### src/rtl/sccb_slave_responder.sv
// SCCB responder: camera-side register model on the far end of an SCCB bus.
// Oversamples SIO_C/SIO_D with clk, decodes start/stop, ID, sub-address and
// data phases, keeps an 8-bit register file, and pulls SIO_D low
// (open-drain) for ACK bits and read data.
module sccb_slave_responder #(
    parameter logic [6:0] DEV_ID      = 7'h21,
    parameter int         REG_AW      = 8,
    parameter int         SYNC_STAGES = 2
) (
    input  logic              clk,
    input  logic              resetn,
    input  logic              sio_c_i,
    input  logic              sio_d_i,
    output logic              sio_d_oe,
    output logic              wr_strobe,
    output logic [REG_AW-1:0] wr_addr,
    output logic [7:0]        wr_data,
    input  logic [REG_AW-1:0] dbg_addr,
    output logic [7:0]        dbg_data,
    output logic              busy
);

    localparam int DEPTH = 1 << REG_AW;

    localparam logic [3:0] S_IDLE      = 4'd0;
    localparam logic [3:0] S_ID        = 4'd1;
    localparam logic [3:0] S_ID_ACK    = 4'd2;
    localparam logic [3:0] S_SUB       = 4'd3;
    localparam logic [3:0] S_SUB_ACK   = 4'd4;
    localparam logic [3:0] S_DATA      = 4'd5;
    localparam logic [3:0] S_DATA_ACK  = 4'd6;
    localparam logic [3:0] S_RD        = 4'd7;
    localparam logic [3:0] S_RD_NA     = 4'd8;
    localparam logic [3:0] S_WAIT_STOP = 4'd9;

    // Line synchronisers plus one history flop per line.
    logic [SYNC_STAGES-1:0] c_sync_q, c_sync_d;
    logic [SYNC_STAGES-1:0] d_sync_q, d_sync_d;
    logic                   c_hist_q, c_hist_d;
    logic                   d_hist_q, d_hist_d;

    // Protocol state.
    logic [3:0]        state_q, state_d;
    logic [2:0]        bit_cnt_q, bit_cnt_d;
    logic [6:0]        shift_q, shift_d;
    logic              rw_q, rw_d;
    logic [REG_AW-1:0] ptr_q, ptr_d;
    logic              oe_q, oe_d;
    logic              busy_q, busy_d;
    logic              wr_strobe_q, wr_strobe_d;
    logic [REG_AW-1:0] wr_addr_q, wr_addr_d;
    logic [7:0]        wr_data_q, wr_data_d;

    // Register file and its single write port.
    logic [7:0]        regfile_q [DEPTH];
    logic              regfile_we_d;
    logic [REG_AW-1:0] regfile_waddr_d;
    logic [7:0]        regfile_wdata_d;

    logic       scl, sda;
    logic       scl_rise, scl_fall, start_evt, stop_evt;
    logic [7:0] byte_in;
    logic [7:0] rd_byte;

    assign scl = c_sync_q[SYNC_STAGES-1];
    assign sda = d_sync_q[SYNC_STAGES-1];

    // Both events need SCL high on the current and previous sample, so an
    // SDA change that races an SCL edge is never mistaken for start/stop.
    assign scl_rise  = scl & ~c_hist_q;
    assign scl_fall  = ~scl & c_hist_q;
    assign start_evt = scl & c_hist_q & ~sda & d_hist_q;
    assign stop_evt  = scl & c_hist_q & sda & ~d_hist_q;

    assign byte_in = {shift_q, sda};
    assign rd_byte = regfile_q[ptr_q];

    assign sio_d_oe  = oe_q;
    assign busy      = busy_q;
    assign wr_strobe = wr_strobe_q;
    assign wr_addr   = wr_addr_q;
    assign wr_data   = wr_data_q;
    assign dbg_data  = regfile_q[dbg_addr];

    // Shift the raw pin levels into the synchroniser chains.
    always_comb begin
        c_sync_d = {c_sync_q[SYNC_STAGES-2:0], sio_c_i};
        d_sync_d = {d_sync_q[SYNC_STAGES-2:0], sio_d_i};
        c_hist_d = scl;
        d_hist_d = sda;
    end

    // Synchroniser flops; reset to the idle (high) bus level so that leaving
    // reset never fabricates a start or stop.
    always_ff @(posedge clk or negedge resetn) begin
        if (!resetn) begin
            c_sync_q <= '1;
            d_sync_q <= '1;
            c_hist_q <= 1'b1;
            d_hist_q <= 1'b1;
        end else begin
            c_sync_q <= c_sync_d;
            d_sync_q <= d_sync_d;
            c_hist_q <= c_hist_d;
            d_hist_q <= d_hist_d;
        end
    end

    // Transaction decoder: bits are taken on SCL rise, SIO_D drive changes on
    // SCL fall. In the ACK states bit_cnt counts SCL falls: the first opens
    // the ACK window, the second closes it and enters the next phase.
    always_comb begin
        state_d         = state_q;
        bit_cnt_d       = bit_cnt_q;
        shift_d         = shift_q;
        rw_d            = rw_q;
        ptr_d           = ptr_q;
        oe_d            = oe_q;
        busy_d          = busy_q;
        wr_strobe_d     = 1'b0;
        wr_addr_d       = wr_addr_q;
        wr_data_d       = wr_data_q;
        regfile_we_d    = 1'b0;
        regfile_waddr_d = ptr_q;
        regfile_wdata_d = byte_in;

        if (start_evt) begin
            state_d   = S_ID;
            bit_cnt_d = 3'd0;
            shift_d   = '0;
            oe_d      = 1'b0;
            busy_d    = 1'b1;
        end else if (stop_evt) begin
            state_d   = S_IDLE;
            bit_cnt_d = 3'd0;
            oe_d      = 1'b0;
            busy_d    = 1'b0;
        end else begin
            case (state_q)
                S_ID: begin
                    if (scl_rise) begin
                        shift_d = byte_in[6:0];
                        if (bit_cnt_q == 3'd7) begin
                            bit_cnt_d = 3'd0;
                            if (byte_in[7:1] == DEV_ID) begin
                                rw_d    = byte_in[0];
                                state_d = S_ID_ACK;
                            end else begin
                                state_d = S_WAIT_STOP;
                            end
                        end else begin
                            bit_cnt_d = bit_cnt_q + 3'd1;
                        end
                    end
                end
                S_ID_ACK, S_SUB_ACK, S_DATA_ACK: begin
                    if (scl_fall) begin
                        if (bit_cnt_q == 3'd0) begin
                            oe_d      = 1'b1;
                            bit_cnt_d = 3'd1;
                        end else begin
                            oe_d      = 1'b0;
                            bit_cnt_d = 3'd0;
                            if (state_q == S_ID_ACK) begin
                                if (rw_q) begin
                                    // First read bit goes out on this same fall.
                                    state_d = S_RD;
                                    shift_d = rd_byte[6:0];
                                    oe_d    = ~rd_byte[7];
                                end else begin
                                    state_d = S_SUB;
                                end
                            end else if (state_q == S_SUB_ACK) begin
                                state_d = S_DATA;
                            end else begin
                                state_d = S_WAIT_STOP;
                            end
                        end
                    end
                end
                S_SUB: begin
                    if (scl_rise) begin
                        shift_d = byte_in[6:0];
                        if (bit_cnt_q == 3'd7) begin
                            ptr_d     = REG_AW'(byte_in);
                            bit_cnt_d = 3'd0;
                            state_d   = S_SUB_ACK;
                        end else begin
                            bit_cnt_d = bit_cnt_q + 3'd1;
                        end
                    end
                end
                S_DATA: begin
                    if (scl_rise) begin
                        shift_d = byte_in[6:0];
                        if (bit_cnt_q == 3'd7) begin
                            regfile_we_d = 1'b1;
                            wr_strobe_d  = 1'b1;
                            wr_addr_d    = ptr_q;
                            wr_data_d    = byte_in;
                            bit_cnt_d    = 3'd0;
                            state_d      = S_DATA_ACK;
                        end else begin
                            bit_cnt_d = bit_cnt_q + 3'd1;
                        end
                    end
                end
                S_RD: begin
                    if (scl_fall) begin
                        if (bit_cnt_q == 3'd7) begin
                            oe_d      = 1'b0;
                            bit_cnt_d = 3'd0;
                            state_d   = S_RD_NA;
                        end else begin
                            oe_d      = ~shift_q[6];
                            shift_d   = {shift_q[5:0], 1'b0};
                            bit_cnt_d = bit_cnt_q + 3'd1;
                        end
                    end
                end
                S_RD_NA: begin
                    // The master's NA/ACK level is irrelevant; only its clock matters.
                    if (scl_rise) begin
                        state_d = S_WAIT_STOP;
                    end
                end
                default: begin
                    // IDLE and WAIT_STOP only react to start/stop.
                end
            endcase
        end
    end

    // Decoder state flops; reset also releases SIO_D immediately.
    always_ff @(posedge clk or negedge resetn) begin
        if (!resetn) begin
            state_q     <= S_IDLE;
            bit_cnt_q   <= 3'd0;
            shift_q     <= '0;
            rw_q        <= 1'b0;
            ptr_q       <= '0;
            oe_q        <= 1'b0;
            busy_q      <= 1'b0;
            wr_strobe_q <= 1'b0;
            wr_addr_q   <= '0;
            wr_data_q   <= '0;
        end else begin
            state_q     <= state_d;
            bit_cnt_q   <= bit_cnt_d;
            shift_q     <= shift_d;
            rw_q        <= rw_d;
            ptr_q       <= ptr_d;
            oe_q        <= oe_d;
            busy_q      <= busy_d;
            wr_strobe_q <= wr_strobe_d;
            wr_addr_q   <= wr_addr_d;
            wr_data_q   <= wr_data_d;
        end
    end

    // Register file: cleared by reset, written in the wr_strobe cycle.
    always_ff @(posedge clk or negedge resetn) begin
        if (!resetn) begin
            for (int i = 0; i < DEPTH; i++) begin
                regfile_q[i] <= 8'h00;
            end
        end else if (regfile_we_d) begin
            regfile_q[regfile_waddr_d] <= regfile_wdata_d;
        end
    end

endmodule

### config.mk
export PLATFORM = asap7
export DESIGN_NAME = sccb_slave_responder
export DESIGN_NICKNAME = d
export VERILOG_FILES = /design/src/rtl/sccb_slave_responder.sv
export SDC_FILE = /design/constraint.sdc
export NUM_CORES = 2
export LEC_CHECK = 0
export BUFFER_PORTS_ARGS = -buffer_cell BUFx2_ASAP7_75t_R
export CORE_MARGIN = 1
export CORE_UTILIZATION = 64
export CORNER = TC
export CTS_BUF_LIST = BUFx8_ASAP7_75t_R
export CTS_CLUSTER_DIAMETER = 40
export DETAILED_ROUTE_END_ITERATION = 7
export PLACE_DENSITY_LB_ADDON = 0.12
export SETUP_SLACK_MARGIN = 30.0
export SYNTH_ARGS = -nofsm -noshare
export SYNTH_HDL_FRONTEND = slang
export SYNTH_SLANG_ARGS = --single-unit
### constraint.sdc
# times in ps, capacitances in fF
create_clock -name clk -period 860 [get_ports clk]
set_clock_uncertainty 20 [all_clocks]
set_input_delay 43 -clock clk [delete_from_list [all_inputs] [get_ports clk]]
set_output_delay 43 -clock clk [all_outputs]
set_load 2 [all_outputs]
Word-level counts from Yosys, hierarchy flattened
Cells that the tools add are included.
{"block": "op_classes", "n_addsub": 1, "n_mul": 0, "n_div": 0, "n_lt_le_gt_ge": 3, "n_eq_ne": 30, "shift": 0, "mux": 61, "bitwise": 17, "n_reduce_logical": 16}
{"cell": "$bwmux 2048", "count": 1}
{"cell": "$bmux 8 s8", "count": 2}
{"cell": "$demux 8 s8", "count": 1}
{"cell": "$mux 4", "count": 16}
{"cell": "$mux 7", "count": 9}
{"cell": "$ne 4x4->1 const B", "count": 11}
{"cell": "$mux 8", "count": 5}
{"cell": "$pmux 4 s6", "count": 1}
{"cell": "$mux 3", "count": 7}
{"cell": "$pmux 7 s3", "count": 1}
{"cell": "$ge 9x9->1 const B", "count": 2}
{"cell": "$ne 3x3->1 const B", "count": 6}
{"cell": "$not 8->9", "count": 2}
{"cell": "$eq 4x3->1 const B", "count": 4}
{"cell": "$mux 1", "count": 16}
{"cell": "$reduce_and 12->1", "count": 1}
{"cell": "$reduce_and 5->1", "count": 2}
{"cell": "$lt 9x1->1 const B", "count": 1}
{"cell": "$pmux 3 s3", "count": 1}
{"cell": "$reduce_and 9->1", "count": 1}
{"cell": "$eq 4x2->1 const B", "count": 2}
{"cell": "$not 1->1", "count": 8}
{"cell": "$reduce_bool 4->1", "count": 2}
{"cell": "$reduce_bool 8->1", "count": 1}
{"cell": "18 further kinds", "count": 25}
{"block": "totals", "ff_bits": 2096, "latch_bits": 0, "ramBits": 0, "romBits": 0, "inputBits": 12, "output_inout_bits": 27, "elab_cells": 398, "mem_count": 0}

Depth between registers and ports, before layout
{"block": "depth", "ltp_word": 12, "mapped_depth": 13, "mapped_depth_nobuf": 10}

Worst setup path after synthesis
OpenSTA, ideal clock, no wires.
{"block": "synth_timing", "path_kind": "input to output", "start": "in dbg_addr[0]", "end": "out dbg_data[3]", "arrival_time_ps": 375.7, "t_required_ps": 797.0, "setup_slack_ps": 421.3, "path_stages": 12, "n_path_buf": 4, "path_cell_list": "BUFx4f BUFx3 BUFx3 BUFx2 NAND2x1 OA211x2 OA21x2 OR3x1 OA211x2 AO21x1 OA211x2 OA31x2"}
{"block": "synth_between", "elab_chain_cells": 4}
{"element": "start: declaration", "line": "18", "source": "input logic [REG_AW-1:0] dbg_addr,"}
{"element": "$not 8->9 (implied by the code)", "line": "83", "source": "assign dbg_data = regfile_q[dbg_addr];"}
{"element": "$bmux 8 s8", "line": "83"}
{"element": "$mux 8 (implied by the code) (2 in series)", "line": "83"}
{"element": "end: declaration", "line": "19", "source": "output logic [7:0] dbg_data,"}
No other way between the ends. The select of a mux whose other input is x is not followed.

Final worst setup path
Ends and elaborated chain as after synthesis.

==> reports/results.tsv <==
metric	value	unit
Min-Delay Path Class	in2async	
startpoint class of the critical path	input pin	
Nets	16610	
# Post-CTS Setup Buffers	0	
RePlAce Congestion	0.6404	
Synth Register Bits	2096	
root cell of the clock tree	BUFx8	
synth unique cells	47	
drt drc	0	
TritonCTS Sinks	2096	
DP HPWL	40410	um
Starting Density	64.22	%
minimum clock period	785.8	ps
DR vias/cell	9.442	
Async S/R FF share, synth	100.0	%
critical path peak fanout	90	
Synth area leader	DFFASRHQNx1	
Max Buffers Root-to-Sink	4	
WP data required	797	ps
critical path data arrival time	723	ps
path type of the worst setup path	in2out	
Inst Count DP	16930	
DIE AREA	3365	um^2
total design power	5.243	mW
Primary FF master, synth	DFFASRHQNx1	
Ys Warns	1	
final setup violation count	0	
largest net degree at the start of global routing	135	
core area	3127	um^2
fmax	1.273	GHz
Crit. End Element	primary output	
Routed Antenna Nets	0	
sequential share of the synthesized area	39.57	%
share of the synthesized area in the top cell type	39.57	%
Die X	58.01	um
grt ovf	0	
CP cell instances	BUFx8 -> INVx4 -> BUFx6f -> AO21x1 -> NAND2x1 -> AO221x1 -> OA211x2 -> OR3x1 -> OA211x2 -> OR3x1 -> OA31x2 -> BUFx2	
H-tree Lvls	5	
floorplan die height	58.01	um
synthesized area	2008	um^2
clock latency at the later pin of the worst-skew pair	138	ps
Reg clk slew, reported paths	14	ps
Tcrit/Tclk final	91.38	%
violated checks	max-slew violations	
final WL	63510	um
row count	207	
Total GRT Usage	21.83	%
Layout area overhead	5.448	%
worst rel slew slack	-8.699	%
IO Pins	39	
cell leakage power	1787	nW
n_diodes	0	
final core utilization	67.72	%
final hold viol count	0	
status	complete, but fails checks	
Post-Route Setup TNS	0	ps
Vias	164400	
Syn Area/Cell	0.1312	um^2
Finished Layout Cells	17410	
drt first pass iters	6	
CTS tree	built	
port bufs	38	
vias in the first global route	134100	
synth top area cells	DFFASRHQNx1, NAND2x1, OA211x2	
WL/cell	3.648	um
Power Density	2476	nW/um^2
maximum VDD drop	4.559	mV
Post-Syn Instances	15310	
TritonCTS Buffers	268	
Worst path max stage delay	160	ps
RSZ-0062 raised after global routing	no	
actual slew at the worst max-slew pin	347.8	ps
first-pass GRT wire length	89170	um
Starting DRT DRC Count	5598	
Slowest-stage cell, CP	INVx4	
total of max-cap violations	0	
cts hold-fix bufs	22	
share of cells above drive strength 1	27.87	%
max-slew violations	34	
## power by group
group / leakage (nW) / total (mW) / internal (mW) / switching [mW]
registers: 294 / 1.60 / 1.57 / 0.0233
clock network: 83.5 / 2.44 / 1.32 / 1.12
logic: 1410 / 1.21 / 0.286 / 0.919
## cell usage in the layout (no fill, tap or decap), types with 51 or more instances in the layout
cell type and count:
AOI21x1 1186, NAND2x1 2460, OR4x1 106, AND2x2 536
AO221x1 70, OR2x2 74, DFFASRHQNx1 2096, NOR2x1 142
BUFx6f 102, AND3x1 1057, OA211x2 1642, AO21x1 1112
OA33x2 86, TIEHIx1 2096, OR3x1 374, AO32x1 51
BUFx2 53, OA21x2 1379, INVx1 1267, BUFx3 247
BUFx8 334
## per-stage QoR
stage | hold WS, ps | setup WS [ps] | area (um^2)
global placement | 28.39 | 152.7 | 2051
floorplan | -3.668 | 421.3 | 2100
finish | 23.68 | 74.17 | 2117
detailed placement | 28.47 | 146.7 | 2051
global route | 17.05 | 86.99 | 2117
CTS | 4.796 | 146.5 | 2116
## area by class of cell
class                   instances  area, um^2
multi-input cells           10490        1045
fillers                     17330        1009
flip-flops and latches       2096       794.6
tie cells                    2096       91.68
clock buffers                 329       57.56
inverters                    1195       52.84
repair buffers                450       50.46
well taps                     623       18.17
clock inverters               131       6.634
## synthesized netlist by cell type (23+ instances only)
master,n
AND2x2,536
AND3x1,1057
AO21x1,1112
AO221x1,70
AO32x1,51
AO33x2,23
AOI21x1,1186
BUFx2,1355
BUFx3,135
DFFASRHQNx1,2096
INVx1,1193
NAND2x1,2460
NAND2x2,44
NOR2x1,142
NOR2x2,31
OA211x2,1642
OA21x2,1379
OA33x2,86
OR2x2,74
OR3x1,374
OR4x1,106
## critical path: cells and delay by family
kind	cells	cell delay, ps
simple gates	3	101
compound gates	5	185
buf+inv	4	286
## metal layers
metal	up-vias	GRT usage, %	routed length [um]
M1	53480	-	-
M2	89590	49.06	16760
M3	19270	43.25	30090
M4	1949	10.04	13730
M5	116	5.542	2738
M6	6	0.2050	171
M7	-	0.03273	16
## sequential cells by signal, summed over array words and instances, names as in the netlist
signal     flops
regfile_q   2048
ptr_q          8
wr_addr        8
wr_data        8
shift_q        7
state_q        4
bit_cnt_q      3
c_sync_q       2
d_sync_q       2
busy           1
c_hist_q       1
d_hist_q       1
rw_q           1
sio_d_oe       1
wr_strobe      1
## worst paths after layout
| path | start | to | slack (ps) | cells past startpoint |
|---|---|---|---|---|
| max | dbg_addr[0] | dbg_data[3] | 74 | 12 |
| min | resetn | regfile_q[1751] | 24 | 6 |
| max reg2reg | ptr_q[1] | regfile_q[1321] | 161 | 7 |
| min reg2reg | d_sync_q[0] | d_sync_q[1] | 34 | 1 |
| max in group asynchronous | resetn | regfile_q[1516] | 484 | 9 |
| min in group clk | sio_c_i | c_sync_q[0] | 27 | 9 |
## cell families (layout without fill, tap and decap cells)
group | count (synthesis) | in the layout | share of synthesized area (%)
flip-flops | 2096 | 2096 | 39.57
buffers and inverters | 2719 | 2105 | 8.362
AO/OA/AOI/OAI | 5637 | 5637 | 30.53
AND/OR/NAND/NOR | 4854 | 4854 | 21.52
other | 1 | 2096 | 0.002178
XOR/XNOR | 2 | 2 | 0.01597
(Power assumes the default switching activity.)
